--- src/rtl/ifu_pkg.sv ---
// ifu_pkg
//   Shared types and defaults for the instruction-fetch unit.
//   - ifu_state_e   : fetch FSM states
//   - fetch_entry_t : {pc, inst, err} as queued towards decode (default XLEN view)
//   - IFU_RESET_PC  : default fetch PC after reset
package ifu_pkg;

  localparam int unsigned IFU_XLEN     = 32;
  localparam int unsigned IFU_INST_W   = 32;
  localparam logic [31:0] IFU_RESET_PC = 32'h8000_0000;

  typedef enum logic [1:0] {
    S_REQ,   // may issue a request (when a buffer slot is free)
    S_WAIT,  // one request in flight, response will be kept
    S_DROP,  // one request in flight, response will be discarded
    S_HALT   // access fault seen, idle until redirect
  } ifu_state_e;

  typedef struct packed {
    logic [IFU_XLEN-1:0]   pc;
    logic [IFU_INST_W-1:0] inst;
    logic                  err;
  } fetch_entry_t;

endpackage

--- src/rtl/ifu_fifo.sv ---
// ifu_fifo
//   Synchronous FIFO with flush. DEPTH need not be a power of two; pointers
//   wrap explicitly at DEPTH-1. Flush empties the FIFO and wins over push/pop.
//   Ports:
//     clk, rst   clock, asynchronous active-high reset
//     flush_i    drop all entries
//     push_i     write wdata_i at tail (ignored when full)
//     wdata_i    entry to write
//     pop_i      remove head (ignored when empty)
//     rdata_o    head entry
//     count_o    occupancy 0..DEPTH
//     full_o     count_o == DEPTH
//     empty_o    count_o == 0
module ifu_fifo #(
  parameter int unsigned WIDTH = 8,
  parameter int unsigned DEPTH = 2,
  localparam int unsigned CNT_W = $clog2(DEPTH + 1),
  localparam int unsigned PTR_W = (DEPTH > 1) ? $clog2(DEPTH) : 1
) (
  input  logic             clk,
  input  logic             rst,
  input  logic             flush_i,
  input  logic             push_i,
  input  logic [WIDTH-1:0] wdata_i,
  input  logic             pop_i,
  output logic [WIDTH-1:0] rdata_o,
  output logic [CNT_W-1:0] count_o,
  output logic             full_o,
  output logic             empty_o
);

  logic [WIDTH-1:0] mem_q [DEPTH];
  logic [PTR_W-1:0] wr_ptr_q, rd_ptr_q;
  logic [CNT_W-1:0] count_q;
  logic             push_ok, pop_ok;

  function automatic logic [PTR_W-1:0] ptr_inc(input logic [PTR_W-1:0] p);
    return (p == PTR_W'(DEPTH - 1)) ? '0 : p + PTR_W'(1);
  endfunction

  assign full_o  = (count_q == CNT_W'(DEPTH));
  assign empty_o = (count_q == '0);
  assign count_o = count_q;
  assign rdata_o = mem_q[rd_ptr_q];

  assign push_ok = push_i && !full_o;
  assign pop_ok  = pop_i && !empty_o;

  always_ff @(posedge clk or posedge rst) begin
    if (rst) begin
      wr_ptr_q <= '0;
      rd_ptr_q <= '0;
      count_q  <= '0;
    end else if (flush_i) begin
      wr_ptr_q <= '0;
      rd_ptr_q <= '0;
      count_q  <= '0;
    end else begin
      if (push_ok) wr_ptr_q <= ptr_inc(wr_ptr_q);
      if (pop_ok)  rd_ptr_q <= ptr_inc(rd_ptr_q);
      case ({push_ok, pop_ok})
        2'b10:   count_q <= count_q + CNT_W'(1);
        2'b01:   count_q <= count_q - CNT_W'(1);
        default: count_q <= count_q;
      endcase
    end
  end

  // Storage carries data only; no reset needed.
  always_ff @(posedge clk) begin
    if (push_ok && !flush_i) mem_q[wr_ptr_q] <= wdata_i;
  end

endmodule

--- src/rtl/ifu.sv ---
// ifu
//   Instruction-fetch unit. Holds the fetch PC, issues one-outstanding
//   valid/ready requests to instruction memory and queues {pc, inst, err}
//   for decode. Redirects flush the queue and squash in-flight fetches.
//   Ports:
//     clk, rst                     clock, asynchronous active-high reset
//     redirect_valid/redirect_pc   new fetch target (bits [1:0] ignored)
//     imem_req_valid/ready/addr    request channel to instruction memory
//     imem_rsp_valid/data/err      response channel (one per accepted req)
//     out_valid/ready/pc/inst/err  buffer head towards decode
module ifu
  import ifu_pkg::*;
#(
  parameter int unsigned      XLEN     = IFU_XLEN,
  parameter logic [XLEN-1:0]  RESET_PC = XLEN'(IFU_RESET_PC),
  parameter int unsigned      DEPTH    = 2,
  localparam int unsigned     CNT_W    = $clog2(DEPTH + 1)
) (
  input  logic            clk,
  input  logic            rst,
  input  logic            redirect_valid,
  input  logic [XLEN-1:0] redirect_pc,
  output logic            imem_req_valid,
  input  logic            imem_req_ready,
  output logic [XLEN-1:0] imem_req_addr,
  input  logic            imem_rsp_valid,
  input  logic [31:0]     imem_rsp_data,
  input  logic            imem_rsp_err,
  output logic            out_valid,
  input  logic            out_ready,
  output logic [XLEN-1:0] out_pc,
  output logic [31:0]     out_inst,
  output logic            out_err
);

  localparam int unsigned ENTRY_W = XLEN + 32 + 1;

  ifu_state_e       state_q, state_d;
  logic [XLEN-1:0]  fetch_pc_q, fetch_pc_d;
  logic [XLEN-1:0]  req_pc_q, req_pc_d;
  logic             req_valid_q, req_valid_d;
  logic             req_fire, push, pop;
  logic [CNT_W-1:0] fifo_count, cnt_nxt;
  logic             fifo_full, fifo_empty;
  logic [ENTRY_W-1:0] fifo_rdata;

  assign req_fire       = req_valid_q && imem_req_ready;
  assign pop            = !fifo_empty && out_ready;
  assign imem_req_valid = req_valid_q;
  assign imem_req_addr  = fetch_pc_q;

  always_comb begin
    state_d    = state_q;
    fetch_pc_d = fetch_pc_q;
    req_pc_d   = req_pc_q;
    push       = 1'b0;
    if (redirect_valid) begin
      fetch_pc_d = redirect_pc & ~XLEN'(3);
      // A request accepted now, or still unanswered, owes one response
      // that must be thrown away before fetching the new target.
      case (state_q)
        S_REQ:          state_d = req_fire ? S_DROP : S_REQ;
        S_WAIT, S_DROP: state_d = imem_rsp_valid ? S_REQ : S_DROP;
        default:        state_d = S_REQ;
      endcase
    end else begin
      case (state_q)
        S_REQ: begin
          if (req_fire) begin
            req_pc_d = fetch_pc_q;
            state_d  = S_WAIT;
          end
        end
        S_WAIT: begin
          if (imem_rsp_valid) begin
            push = !fifo_full;
            if (imem_rsp_err) begin
              state_d = S_HALT;
            end else begin
              fetch_pc_d = fetch_pc_q + XLEN'(4);
              state_d    = S_REQ;
            end
          end
        end
        S_DROP: begin
          if (imem_rsp_valid) state_d = S_REQ;
        end
        default: state_d = state_q;
      endcase
    end
  end

  // Occupancy after this edge; a request is only raised when the response
  // is guaranteed a free slot.
  always_comb begin
    if (redirect_valid) cnt_nxt = '0;
    else                cnt_nxt = fifo_count + CNT_W'(push) - CNT_W'(pop);
    req_valid_d = (state_d == S_REQ) && (cnt_nxt < CNT_W'(DEPTH));
  end

  always_ff @(posedge clk or posedge rst) begin
    if (rst) begin
      state_q     <= S_REQ;
      fetch_pc_q  <= RESET_PC;
      req_valid_q <= 1'b0;
    end else begin
      state_q     <= state_d;
      fetch_pc_q  <= fetch_pc_d;
      req_valid_q <= req_valid_d;
    end
  end

  always_ff @(posedge clk) begin
    req_pc_q <= req_pc_d;
  end

  ifu_fifo #(
    .WIDTH (ENTRY_W),
    .DEPTH (DEPTH)
  ) u_fifo (
    .clk     (clk),
    .rst     (rst),
    .flush_i (redirect_valid),
    .push_i  (push),
    .wdata_i ({req_pc_q, imem_rsp_data, imem_rsp_err}),
    .pop_i   (pop),
    .rdata_o (fifo_rdata),
    .count_o (fifo_count),
    .full_o  (fifo_full),
    .empty_o (fifo_empty)
  );

  assign out_valid = !fifo_empty;
  assign out_pc    = fifo_rdata[ENTRY_W-1 -: XLEN];
  assign out_inst  = fifo_rdata[32:1];
  assign out_err   = fifo_rdata[0];

endmodule
--- config.mk ---
export PLATFORM = ihp-sg13g2
export DESIGN_NAME = ifu
export DESIGN_NICKNAME = d
export VERILOG_FILES = /design/src/rtl/ifu_pkg.sv /design/src/rtl/ifu_fifo.sv /design/src/rtl/ifu.sv
export SDC_FILE = /design/constraint.sdc
export NUM_CORES = 1
export LEC_CHECK = 0
export BUFFER_PORTS_ARGS = -buffer_cell sg13g2_buf_2
export CORE_AREA = 18 18 190 193
export DETAILED_ROUTE_END_ITERATION = 6
export DIE_AREA = 0 0 208 211
export PLACE_DENSITY = 0.86
export SYNTH_ARGS = -nofsm -noshare
export SYNTH_HDL_FRONTEND = slang
export SYNTH_HIERARCHICAL = 1
export SYNTH_SLANG_ARGS = --single-unit
--- constraint.sdc ---
create_clock -name clk -period 2.1 [get_ports clk]
set_input_delay 0.105 -clock clk [delete_from_list [all_inputs] [get_ports clk]]
set_output_delay 0.105 -clock clk [all_outputs]
set_load 0.02 [all_outputs]
# Yosys cells after proc, flatten, opt, wreduce, memory -nomap -nowiden
# Memories as Yosys holds them, arrays and structs flattened.
# Index checks and enable logic that the tools add are counted.
[word_totals]
word_cells = 70
output_inout_bits = 99
mem_count = 1
reg_bits = 71
ramBits = 130
[mem_list]
columns = ["memory", "words", "word_bits", "read_ports", "rd_clocked_by_memory_dff", "wr", "line", "rtl"]
rows = [
  ["u_fifo.mem_q", 2, 65, 1, 0, 1, "ifu_fifo.sv:32", "logic [WIDTH-1:0] mem_q [DEPTH];"],
]
[classes]
mux = 27
n_addsub = 7
n_lt_le_gt_ge = 1
reduce_logical = 20
eq_ne = 6
bitwise = 1
[op_table]
columns = ["cell", "count"]
rows = [
  ["$mux W32", 4],
  ["$add A32 B3 Y32 const B", 1],
  ["$mux W2", 9],
  ["$mux W1", 11],
  ["$pmux W2 S2", 2],
  ["$reduce_bool A2 Y1", 4],
  ["$eq A2 B2 Y1 const B", 3],
  ["$logic_and A1 B1 Y1", 6],
  ["$logic_not A2 Y1", 3],
  ["$pmux W2 S3", 1],
  ["$reduce_and A3 Y1", 2],
  ["$eq A2 B1 Y1 const B", 2],
  ["$logic_not A1 Y1", 3],
  ["$reduce_bool A3 Y1", 1],
  ["$add A1 B1 Y1 const B", 2],
  ["$add A2 B1 Y2", 1],
  ["$add A2 B1 Y2 const B", 1],
  ["$lt A2 B2 Y1 const B", 1],
  ["$ne A2 B2 Y1 const B", 1],
  ["$reduce_or A2 Y1", 1],
  ["$sub A2 B1 Y2", 1],
  ["$sub A2 B1 Y2 const B", 1],
  ["$not A1 Y1", 1],
]

# Logic depth before layout (Yosys ltp)
# Gate-level depths: netlist of the first run.
[logic_depth]
depth_word = 10
ltp_mapped = 10

# Modules after synthesis
# The synthesis of the first run kept the hierarchy.
[by_module_without_submodules]
columns = ["module", "area_per_inst_um2", "cells_per_inst", "n_inst", "seq_area_each_um2"]
rows = [
  ["ifu_fifo", 10781.2, 382, 1, 6564.5],
  ["ifu", 5503.0, 283, 1, 3086.3],
]

# Worst setup path after synthesis of the first run
# No wires, ideal clock.
[synth_timing]
path_type = "register to register"
from = "register u_fifo.count_q[0], in the netlist u_fifo/count_o[0]"
to = "memory u_fifo/mem_q[0][35] in the netlist's numbering"
setup_time_ps = 122
stages_incl_launch_ff = 11
path_slack_ps = 619
arrival_time_ps = 1360
cell_sequence = "dfrbpq_1 > buf_8 > nand2b_2 > inv_2 > nor4_1 > buf_2 > inv_1 > nor4_2 > buf_8 > buf_8 > mux2_1"
[synth_via]
elab_chain_cells = 9
[synth_rtl]
columns = ["item", "line", "rtl"]
rows = [
  ["start, declared", "ifu_fifo.sv:34", "logic [CNT_W-1:0] count_q;"],
  ["start signal, assigned", "ifu_fifo.sv:62", "2'b10: count_q <= count_q + CNT_W'(1);"],
  ["start signal, assigned", "ifu_fifo.sv:63", "2'b01: count_q <= count_q - CNT_W'(1);"],
  ["start signal, assigned", "ifu_fifo.sv:64", "default: count_q <= count_q;"],
  ["$eq A2 B2 Y1", "ifu_fifo.sv:41", "assign full_o = (count_q == CNT_W'(DEPTH));"],
  ["named net fifo_full", "ifu.sv:44", "logic fifo_full, fifo_empty;"],
  ["$logic_not A1 Y1", "ifu.sv:76", "push = !fifo_full;"],
  ["$mux W1", "ifu.sv:75", "if (imem_rsp_valid) begin"],
  ["$mux W1", "ifu.sv:67", "case (state_q)"],
  ["$mux W1", "ifu.sv:57", "if (redirect_valid) begin"],
  ["named net push", "ifu.sv:42", "logic req_fire, push, pop;"],
  ["$logic_and A1 B1 Y1", "ifu_fifo.sv:46", "assign push_ok = push_i && !full_o;"],
  ["$logic_and A1 B1 Y1", "ifu_fifo.sv:71", "if (push_ok && !flush_i) mem_q[wr_ptr_q] <= wdata_i;"],
  ["$mux W1", "ifu_fifo.sv:71", ""],
  ["$mux W1 (not written as such)", "ifu_fifo.sv:71", ""],
  ["end, declared", "ifu_fifo.sv:32", ""],
]
# The timed path passes the listed nets, and every way through them passes these cells.

# Worst setup path after layout of the first run
[layout_timing]
from = "register u_fifo.count_q[1], in the netlist u_fifo/count_o[1]"
to = "memory u_fifo/mem_q[0][55] in the netlist's numbering"
# The elaborated chain is that of the path after synthesis.

==> results of run 1 <==
## cell families (layout without fill, tap and decap cells)
kind of cell / Yosys count / count (layout)
buffers and inverters: 56 / 359
AND/OR/NAND/NOR: 111 / 111
XOR/XNOR: 27 / 27
other: 3 / 166
flip-flops: 197 / 197
AO/OA/AOI/OAI: 41 / 41
multiplexers: 230 / 230
## worst paths after layout
path / endpoint / cells after the start / slack (ns)
setup / recovery: u_fifo/mem_q[0][55] / 8 / 0.35
min in group clk: u_fifo/count_o[1] / 3 / 0.06
max in group asynchronous: imem_req_addr[15] / 4 / 1.46
hold reg to reg: u_fifo/mem_q[0][31] / 1 / 0.32
hold / removal: u_fifo/count_o[1] / 2 / 0.04
setup reg to reg: u_fifo/mem_q[0][55] / 8 / 0.35
## worst register-to-register path, stage by stage, from the launching register on
cell and delay (ns):
dfrbpq_1 0.24, nand2b_2 0.08, inv_2 0.05, nor4_1 0.23, inv_1 0.10, nor4_2 0.29, buf_2 0.22, buf_1 0.19
mux2_1 0.20
## flip-flops by register name (all words and copies together), names as in the netlist
| name | cells |
|---|---|
| u_fifo/rd_ptr_q | 1 |
| u_fifo/wr_ptr_q | 1 |
| u_fifo/mem_q | 130 |
| imem_req_addr | 30 |
| imem_req_valid | 1 |
| req_pc_q | 30 |
| state_q | 2 |
| u_fifo/count_o | 2 |
## area by class of cell
class | count | area [um^2] | share of cell area, %
Clock inverter | 5 | 27.2 | 0.127
Tie cell | 166 | 1200 | 5.61
Multi-Input combinational cell | 409 | 6000 | 27.9
Timing Repair Buffer | 291 | 3030 | 14.1
Sequential cell | 197 | 9650 | 44.9
Clock buffer | 49 | 1500 | 7.00
Inverter | 14 | 78.0 | 0.363
## through the flow
step | power (mW) | setup WS, ns | hold WS (ns)
global placement | 8.75 | 0.370 | 0.271
finish | 12.2 | 0.350 | 0.0367
global route | 12.7 | 0.163 | 0.0206
floorplan | 8.00 | 0.619 | 0.204
detailed placement | 8.81 | 0.372 | 0.273
CTS | 12.3 | 0.357 | 0.00487
## where the power goes
| part | switching (mW) | internal [mW] | total (mW) |
|---|---|---|---|
| clock | 1.11 | 2.27 | 3.38 |
| sequential | 0.406 | 6.37 | 6.77 |
| combinational | 0.933 | 1.14 | 2.08 |
| total | 2.45 | 9.78 | 12.2 |
## cells in the final DEF (no fill, tap or decap), types with 6 or more instances in the layout
master,count
mux2_1,229
dfrbpq_1,197
tiehi,160
buf_1,54
inv_1,18
and2_1,6
nand2_1,36
nand4_1,15
nand3_1,16
buf_16,16
buf_2,171
a21oi_1,6
xor2_1,21
xnor2_1,6
o21ai_1,30
nor2_1,8
tielo,6
dlygate4sd3_1,65
buf_8,34
## per-layer routing
metal	part of all wire, %	vias up	GRT usage, %
Metal2	55	2724	23.5
Metal5	0	-	0
Metal1	-	3275	-
Metal4	2.5	0	0.149
Metal3	42	111	14.3
==> metrics.md, run 1 <==
| Metric | Value |
|---|---|
| Status | finished, violations left |
| Failing checks | fanout limit |
| Worst Setup End Kind | register |
| Post-synth top cells | mux2_1 (229), dfrbpq_1 (197), nand2_1 (36) |
| Leak | 708 nW |
| Row cnt | 46 |
| Die width | 208 um |
| Number of max-cap violations | 0 |
| Xor/xnor share of the synthesized area | 2.41% |
| Dpl hpwl | 21.6 mm |
| Post-Syn Area | 0.0163 mm^2 |
| Pin count of the biggest net entering global routing | 17 |
| H-tree levels | 5 |
| Core Util, Final | 72.1% |
| I/O Buffers | 165 |
| Simple-gate portion of the synthesized area | 6.41% |
| Compound-Gate Fraction of Synth Area | 2.37% |
| Post-synthesis cell count | 665 |
| Worst-path clk slew | 0.03 ns |
| CTS tree | built |
| Syn Area/Cell | 24.5 um^2 |
| Area contributors post-synth | dfrbpq_1 (59%), mux2_1 (26%), buf_8 (1.9%) |
| ANT cells | 0 |
| CP max FO | 8 |
| Worst-Skew Late Latency | 0.38 ns |
| Library cells used by synthesis | 33 |
| Yosys reg bits | 197 |
| Crit path launch type | register |
| Initial antenna violation count | 0 |
| Drt pass-1 iters | 4 |
| Maximum vdd ir drop | 4480 uV |
| Fin. Hold Viols | 0 |
| Main combinational cell family by area after synthesis | multiplexers |
| Die height | 211 um |
| Metal3 WL | 13.0 mm |
| Slew Limit Fails | 0 |
| R2R Path Start | u_fifo/count_o[1] |
| Fin crit period | 1.75 ns |
| Crit path cell chain | nand2b_2 -> inv_2 -> nor4_1 -> inv_1 -> nor4_2 -> buf_2 -> buf_1 -> mux2_1 |
| Placed instance area | 0.0189 mm^2 |
| Core ar. | 0.0298 mm^2 |
| Clock sinks | 197 |
| Slew @ Worst Pin | 0.404 ns |
| Pins over their fanout limit | 1 |
| Relative slew slack | 83.9% |
| Crit path arrival time | 2.00 ns |
| GPL Wtd Cong | 0.538 |
| Cell taking the most area after synthesis | dfrbpq_1 |
| WL final | 30.7 mm |
| Fraction of layout cells with a size suffix above 1 | 20.2% |
| Starting Density | 54.7% |
| Final non-filler cell total | 1131 |
| Sequential area share after synthesis | 59.3% |
| Critical path buffers and inverters | 4 |
| Path type of the worst min-delay path | input port to async pin |
| Syn-to-layout area delta | 32.0% |
| First-pass GRT wire length | 46.6 mm |
| CP startpoint | u_fifo/count_o[1] |
| Warnings, synthesis | 4 |
| Slowest cell on crit path | nor4_2 |
| Iter 0 DRT Violations | 303 |
| Drt wl/cell | 27.1 um |
| Vias in the first global route | 6438 |
| Avg Vias per Cell | 5.40 |
| Die footprint | 0.0439 mm^2 |
| CP max stage delay | 0.29 ns |
| Number of post-CTS setup repair buffers | 0 |
| Fin area | 0.0215 mm^2 |
| Clock Root Buffer | buf_8 |
| Count leader, synth | mux2_1 |
| Layout fillers | 1165 |
| Post-layout net count | 1199 |
| RSZ-0062 raised after global routing | no |
| Most used DFF post-synth | dfrbpq_1 |
| Placed insts | 1012 |
| Setup CP Type | register to register |
| Resize count post-CTS | 0 |
| Routed Antenna Nets | 0 |
| CTS Hold Buffers Added | 65 |
| Final setup TNS | 0 ns |
| CTS Buf Count | 49 |
| Maximum clock rate | 572 MHz |
| GRT Residual Overflow | 0 |
| Metal4 routed WL | 759 um |
| Final setup vio count | 0 |
| Period utilization | 83.3% |
| GRT Resource Usage Total | 9.28% |
| Pwr Density | 569 mW/mm^2 |
| Metal2 WL | 16.9 mm |
| Tap Cells | 0 |
| Family with the most delay on the worst path | simple AND/OR/NAND/NOR gates |
| DRC errors left | 0 |
| Critical path required time | 2.35 ns |
| IO Count | 170 |
| CTS max path bufs | 3 |
| Top-area cell type share of the netlist area | 59.3% |
| Clock skew | 0.0112 ns |
| Multiplexer share of the synthesized area | 25.6% |
| Routed vias | 6110 |
Note: power is estimated with default switching activity, not from simulation.
==> run 2, diff against run 1 <==
--- a/config.mk
+++ b/config.mk
@@ -5,10 +5,11 @@
 export SDC_FILE = /design/constraint.sdc
 export NUM_CORES = 1
 export LEC_CHECK = 0
+export ABC_AREA = 1
 export BUFFER_PORTS_ARGS = -buffer_cell sg13g2_buf_2
-export CORE_AREA = 18 18 190 193
+export CORE_AREA = 18 18 192 195
 export DETAILED_ROUTE_END_ITERATION = 6
-export DIE_AREA = 0 0 208 211
+export DIE_AREA = 0 0 210 213
 export PLACE_DENSITY = 0.86
 export SYNTH_ARGS = -nofsm -noshare
 export SYNTH_HDL_FRONTEND = slang
==> constraint.sdc (replaced) <==
create_clock -name clk -period 1.7 [get_ports clk]
set_input_delay 0.085 -clock clk [delete_from_list [all_inputs] [get_ports clk]]
set_output_delay 0.085 -clock clk [all_outputs]
set_load 0.02 [all_outputs]
==> run 2 against run 1 <==
Against the previous run: cell area is 3.6% higher; synthesized area is 1.9% higher; sequential cell count stayed put; critical path type unchanged; die area is 1.9% higher; synthesized cell count is 41% higher; wire length is 7.9% higher; the run ends with fanout limit, setup timing unresolved.
==> metrics.md, run 2 <==
| Metric | Value |
|---|---|
| Dpl hpwl | 23.9 mm |
| Critical path required time | 1.96 ns |
| CTS tree | built |
| Die height | 213 um |
| Syn-to-layout area delta | 34.3% |
| Fin. Hold Viols | 0 |
| CP startpoint | imem_req_addr[3] |
| CTS Buf Count | 49 |
| Post-synthesis cell count | 936 |
| CP max stage delay | 0.19 ns |
| Pins over their fanout limit | 1 |
| CP max FO | 4 |
| Cell taking the most area after synthesis | dfrbpq_1 |
| Area contributors post-synth | dfrbpq_1 (58%), o21ai_1 (9.7%), nand2_1 (8.8%) |
| Yosys reg bits | 197 |
| First-pass GRT wire length | 52.1 mm |
| Path type of the worst min-delay path | input port to async pin |
| Relative slew slack | 87.9% |
| Final setup TNS | -3.43 ns |
| Worst-path clk slew | 0.03 ns |
| Reg with most FFs | u_fifo/mem_q |
| Critical path buffers and inverters | 2 |
| Core ar. | 0.0302 mm^2 |
| Multi-input logic area | 0.00564 mm^2 |
| Syn Area/Cell | 17.7 um^2 |
| Drt wl/cell | 22.6 um |
| Max reg flops | 130 |
| Post-Syn Area | 0.0166 mm^2 |
| R2R Path Start | imem_req_addr[3] |
| Crit path cell chain | nand2_2 -> nor3_2 -> nand4_1 -> nor3_2 -> nand4_1 -> nor3_2 -> nand4_1 -> nor3_2 -> nand4_1 -> buf_2 -> nor3_2 -> buf_1 -> nand4_1 -> nand3_1 -> nand2_1 |
| Top-area cell type share of the netlist area | 58.2% |
| Crit path arrival time | 2.33 ns |
| I/O Buffers | 165 |
| Avg Vias per Cell | 5.24 |
| Die width | 210 um |
| Vias in the first global route | 8103 |
| Leak | 667 nW |
| Initial antenna violation count | 0 |
| Maximum clock rate | 482 MHz |
| Count leader, synth | nand2_1 |
| Most frequent cells in the layout | nand2_1 (199), dfrbpq_1 (193), buf_2 (180) |
| Clock sinks | 197 |
| FF/Latch Area | 0.00966 mm^2 |
| GRT Resource Usage Total | 9.82% |
| WL final | 33.1 mm |
| Number of max-cap violations | 0 |
| Sequential area share after synthesis | 58.2% |
| Die footprint | 0.0447 mm^2 |
| Commonest non-fill, non-tap cell in the layout | nand2_1 |
| GRT Residual Overflow | 0 |
| Iter 0 DRT Violations | 297 |
| Clock Root Buffer | buf_8 |
| Hold WS | 0.0200 ns |
| Warnings, synthesis | 4 |
| Layout fillers | 1281 |
| DRC errors left | 0 |
| Post-synth top cells | nand2_1 (202), dfrbpq_1 (197), o21ai_1 (177) |
| GPL Wtd Cong | 0.578 |
| Failing checks | fanout limit, setup timing |
| Slowest cell on crit path | dfrbpq_2 |
| Slew Limit Fails | 0 |
| Core Util, Final | 73.7% |
| Setup CP Type | register to register |
| Starting Density | 54.9% |
| Pwr Density | 679 mW/mm^2 |
| ANT cells | 0 |
| Pwr Total | 15.1 mW |
| RSZ-0062 raised after global routing | yes |
| Crit path launch type | register |
| Slew @ Worst Pin | 0.303 ns |
| Most used DFF post-synth | dfrbpq_1 |
| Library cells used by synthesis | 30 |
| IO Count | 170 |
| Worst Setup End Kind | register |
| Fin crit period | 2.08 ns |
| Routed vias | 7670 |
| Period utilization | 122% |
| Post-layout net count | 1533 |
| Final WS setup | -0.376 ns |
| Worst-Skew Late Latency | 0.37 ns |
| Tap Cells | 0 |
| Final setup vio count | 12 |
| Status | finished, violations left |
| Maximum vdd ir drop | 15600 uV |
| Fraction of layout cells with a size suffix above 1 | 17.5% |
| Pin count of the biggest net entering global routing | 17 |
| H-tree levels | 5 |
| Family with the most delay on the worst path | simple AND/OR/NAND/NOR gates |
| Row cnt | 46 |
| Routed Antenna Nets | 0 |
| CTS max path bufs | 3 |
| Drt pass-1 iters | 4 |
| Clock skew | 0.00675 ns |
[run 2: cell count changes after synthesis, moves of 16 or more]
cell	before	now
inv_1	13	107
mux2_1	229	71
o21ai_1	30	177
a22oi_1	2	18
nand2_1	36	202
xor2_1	21	2
[run 2: power breakdown]
group          internal [mW]  total [mW]  switching (mW)
sequential              7.82        8.23           0.415
clock                   2.80        4.18            1.38
combinational           1.20        2.71            1.51
[run 2: cell type report]
class | instances | area share, %
inverter | 109 | 2.75
clock inverter | 5 | 0.122
sequential | 197 | 43.4
clock buffer | 49 | 6.75
multi-input combinational | 572 | 25.3
timing repair buffer | 369 | 16.3
tie | 164 | 5.34
[run 2: routing by layer]
metal | wire [um] | track usage [%]
Metal3 | 14400 | 15.3
Metal5 | 0 | 0
Metal2 | 17900 | 25.1
Metal4 | 856 | 0
[run 2: final timing paths]
check                                 endpoint  slack (ns)  depth (start not counted)
hold reg to reg            u_fifo/mem_q[1][53]        0.29                          2
hold / removal               u_fifo/count_o[1]        0.02                          2
setup reg to reg             imem_req_addr[31]       -0.38                         15
min in group clk             imem_req_addr[19]        0.02                          3
max in group asynchronous    imem_req_addr[26]        1.09                          4
setup / recovery             imem_req_addr[31]       -0.38                         15
[run 2: what timing repair did]
action / 4_1_cts / 5_1_grt
resized for setup: 4 / 6
hold buffers: 65 / 0
setup buffers: 7 / 7
endpoints found under the setup margin: 11 / 22
pin swaps: 1 / 4
endpoints found under the hold margin: 97 / 0
[run 2: cells by family after synthesis]
logic type	after synthesis	synth area share (%)
XOR/XNOR	11	0.962
multiplexers	72	7.89
other	3	0.131
AND/OR/NAND/NOR	278	13.1
flip-flops	197	58.2
buffers and inverters	164	7.90
AO/OA/AOI/OAI	211	11.8
[run 2: per-stage QoR]
step                      cell area [um^2]  cells  worst slack [ns]
after floorplan                      17800   1097            -0.510
after global placement               19600   1332            -0.173
after detailed placement             19600   1332            -0.319
after CTS                            22200   1458            -0.302
after global routing                 22300   1465            -0.539
final                                22300   1465            -0.376
[run 2: worst reg2reg max path, stage by stage, from the launching register on]
cell and delay, ns:
dfrbpq_2 0.19, nand2_2 0.06, nor3_2 0.08, nand4_1 0.15
nor3_2 0.15, nand4_1 0.18, nor3_2 0.12, nand4_1 0.16
nor3_2 0.16, nand4_1 0.12, buf_2 0.12, nor3_2 0.13
buf_1 0.13, nand4_1 0.10, nand3_1 0.06, nand2_1 0.05
==> run 3, diff against run 2 <==
--- a/config.mk
+++ b/config.mk
@@ -7,10 +7,10 @@
 export LEC_CHECK = 0
 export ABC_AREA = 1
 export BUFFER_PORTS_ARGS = -buffer_cell sg13g2_buf_2
-export CORE_AREA = 18 18 192 195
+export CORE_AREA = 20 20 225 228
 export DETAILED_ROUTE_END_ITERATION = 6
-export DIE_AREA = 0 0 210 213
-export PLACE_DENSITY = 0.86
+export DIE_AREA = 0 0 245 248
+export PLACE_DENSITY = 0.66
 export SYNTH_ARGS = -nofsm -noshare
 export SYNTH_HDL_FRONTEND = slang
 export SYNTH_HIERARCHICAL = 1
==> run 3 against run 2 <==
Against the previous run: the run still ends with fanout limit, setup timing unresolved; cell area is 0.26% higher; setup slack better by 0.13 ns; critical path depth grew 1.
==> metrics.md, run 3 (synthesis gave the netlist of run 2 again) <==
| Metric | Value |
|---|---|
| Most frequent cells in the layout | nand2_1 (198), dfrbpq_1 (192), o21ai_1 (177) |
| Worst-Skew Late Latency | 0.37 ns |
| Path type of the worst min-delay path | input port to register |
| Tap Cells | 0 |
| Seq pwr share | 54.4% |
| Comb pwr share | 17.7% |
| Row cnt | 54 |
| Initial antenna violation count | 0 |
| GPL Wtd Cong | 0.564 |
| CP startpoint | imem_req_addr[4] |
| GRT Residual Overflow | 0 |
| WL final | 32.6 mm |
| ANT cells | 0 |
| Pin count of the biggest net entering global routing | 17 |
| Starting Density | 39.7% |
| Die width | 245 um |
| Internal power | 11.8 mW |
| Max reg flops | 130 |
| H-tree levels | 5 |
| CP max FO | 4 |
| DRC errors left | 0 |
| Drt wl/cell | 22.3 um |
| CTS tree | built |
| Hold path start | redirect_valid |
| Metal2 WL | 16.8 mm |
| R2R Path Start | imem_req_addr[4] |
| FF-to-FF setup slack | -0.24 ns |
| Metal3 WL | 15.5 mm |
| Crit path arrival time | 2.19 ns |
| Slew Limit Fails | 0 |
| CTS Buf Count | 49 |
| Critical path required time | 1.95 ns |
| Drt pass-1 iters | 4 |
| IO Count | 170 |
| Core Util, Final | 53.5% |
| Crit path cell chain | inv_4 -> nor3_2 -> nand4_1 -> nor3_2 -> nand4_1 -> nor3_2 -> nand4_1 -> nor3_2 -> nand4_1 -> buf_4 -> nor3_2 -> buf_2 -> nand2_2 -> nand2_2 -> nand3_1 -> nand2_1 |
| RSZ-0062 raised after global routing | yes |
| Failing checks | fanout limit, setup timing |
| Reg with most FFs | u_fifo/mem_q |
| Worst Setup End Kind | register |
| CP max stage delay | 0.20 ns |
| Final WS setup | -0.242 ns |
| Metal4 routed WL | 378 um |
| Clock skew | 0.00566 ns |
| Most frequent cell on the critical path | nor3_2 |
| Die footprint | 0.0608 mm^2 |
| Routed vias | 7481 |
| Routed Antenna Nets | 0 |
| First-pass GRT wire length | 50.9 mm |
| Clock sinks | 197 |
| Sw power | 3.29 mW |
| CTS max path bufs | 3 |
| Number of max-cap violations | 0 |
| Clock Root Buffer | buf_8 |
| GRT Resource Usage Total | 7.09% |
| Fin. Hold Viols | 0 |
| Placed insts | 1333 |
| Fraction of layout cells with a size suffix above 1 | 17.9% |
| Die height | 248 um |
| Leak | 1350 nW |
| Top Metal Used | Metal4 |
| Maximum clock rate | 515 MHz |
| Syn-to-layout area delta | 34.6% |
| Pwr Density | 677 mW/mm^2 |
| Core ar. | 0.0417 mm^2 |
| Maximum vdd ir drop | 12800 uV |
| Layout fillers | 2322 |
| Iter 0 DRT Violations | 245 |
| Vias in the first global route | 8005 |
| Relative slew slack | 89.8% |
| I/O Buffers | 165 |
| Period utilization | 114% |
| Fin crit period | 1.94 ns |
| Status | finished, violations left |
| Crit path launch type | register |
| Pwr Total | 15.1 mW |
| Pins over their fanout limit | 1 |
| Avg Vias per Cell | 5.11 |
| Setup CP Type | register to register |
| Commonest non-fill, non-tap cell in the layout | nand2_1 |
| Final non-filler cell total | 1464 |
| Dpl hpwl | 24.6 mm |
| Final setup vio count | 10 |
| Slew @ Worst Pin | 0.255 ns |
| Slowest cell on crit path | dfrbpq_2 |
| Clock Power Share | 27.9% |
| Worst-path clk slew | 0.03 ns |
| Sw Ratio | 21.8% |
| Post-layout net count | 1532 |
-- run 3: cell types whose count changed in the layout (fill, tap and decap cells not counted), sizes merged --
cell	before	now
buf	353	352
-- run 3: timing repair --
item,CTS,global route
cloned,0,0
hold endpoints to repair,98,0
gates resized for setup,8,4
hold buffers,65,0
pin swaps,3,5
setup buffers,6,7
endpoints found under the setup margin,10,33
-- run 3: per-layer routing --
| metal | vias up | track usage, % |
|---|---|---|
| Metal3 | 52 | 12.3 |
| Metal2 | 3309 | 16.5 |
| Metal4 | 0 | 0 |
| Metal5 | - | 0 |
| Metal1 | 4120 | - |
-- run 3: power by group through the flow --
stage          Clock [mW]  Combinational [mW]  Sequential [mW]
2_1_floorplan           0                1.60             8.20
3_3_place_gp            0                2.57             8.25
3_5_place_dp            0                2.61             8.28
4_1_cts              4.29                2.71             8.23
5_1_grt              4.49                2.98             8.31
6_report             4.22                2.68             8.22
-- run 3: path summary, 6_finish.rpt --
check | end | cells after the start
worst min-delay path | imem_req_addr[4] | 3
max in group asynchronous | imem_req_addr[8] | 5
worst max-delay path | imem_req_addr[30] | 16
worst min register to register | u_fifo/mem_q[0][64] | 2
worst max register to register | imem_req_addr[30] | 16
min in group asynchronous | u_fifo/rd_ptr_q | 3
-- run 3: worst max-delay path: cells and delay by family (launching register included) --
family,cells,cell delay [ns]
simple gates,13,1.36
buf+inv,3,0.26
flops,1,0.20
-- run 3: layout make-up --
cell class	count	area, um^2	area share [%]
tie	164	1190	5.33
clock inverter	5	27.2	0.122
inverter	109	610	2.73
clock buffer	49	1500	6.74
multi-input combinational	572	5650	25.3
sequential	197	9660	43.3
timing repair buffer	368	3690	16.5
-- run 3: stage by stage --
step	worst slack [ns]	cell area, um^2	setup TNS [ns]	hold slack, ns
final	-0.242	22300	-1.78	0.0336
after CTS	-0.250	22300	-1.77	0.0166
after global placement	-0.188	19600	-1.23	0.262
after floorplan	-0.510	17800	-3.80	0.199
after global routing	-0.430	22300	-3.72	0.0230
after detailed placement	-0.271	19600	-1.91	0.264
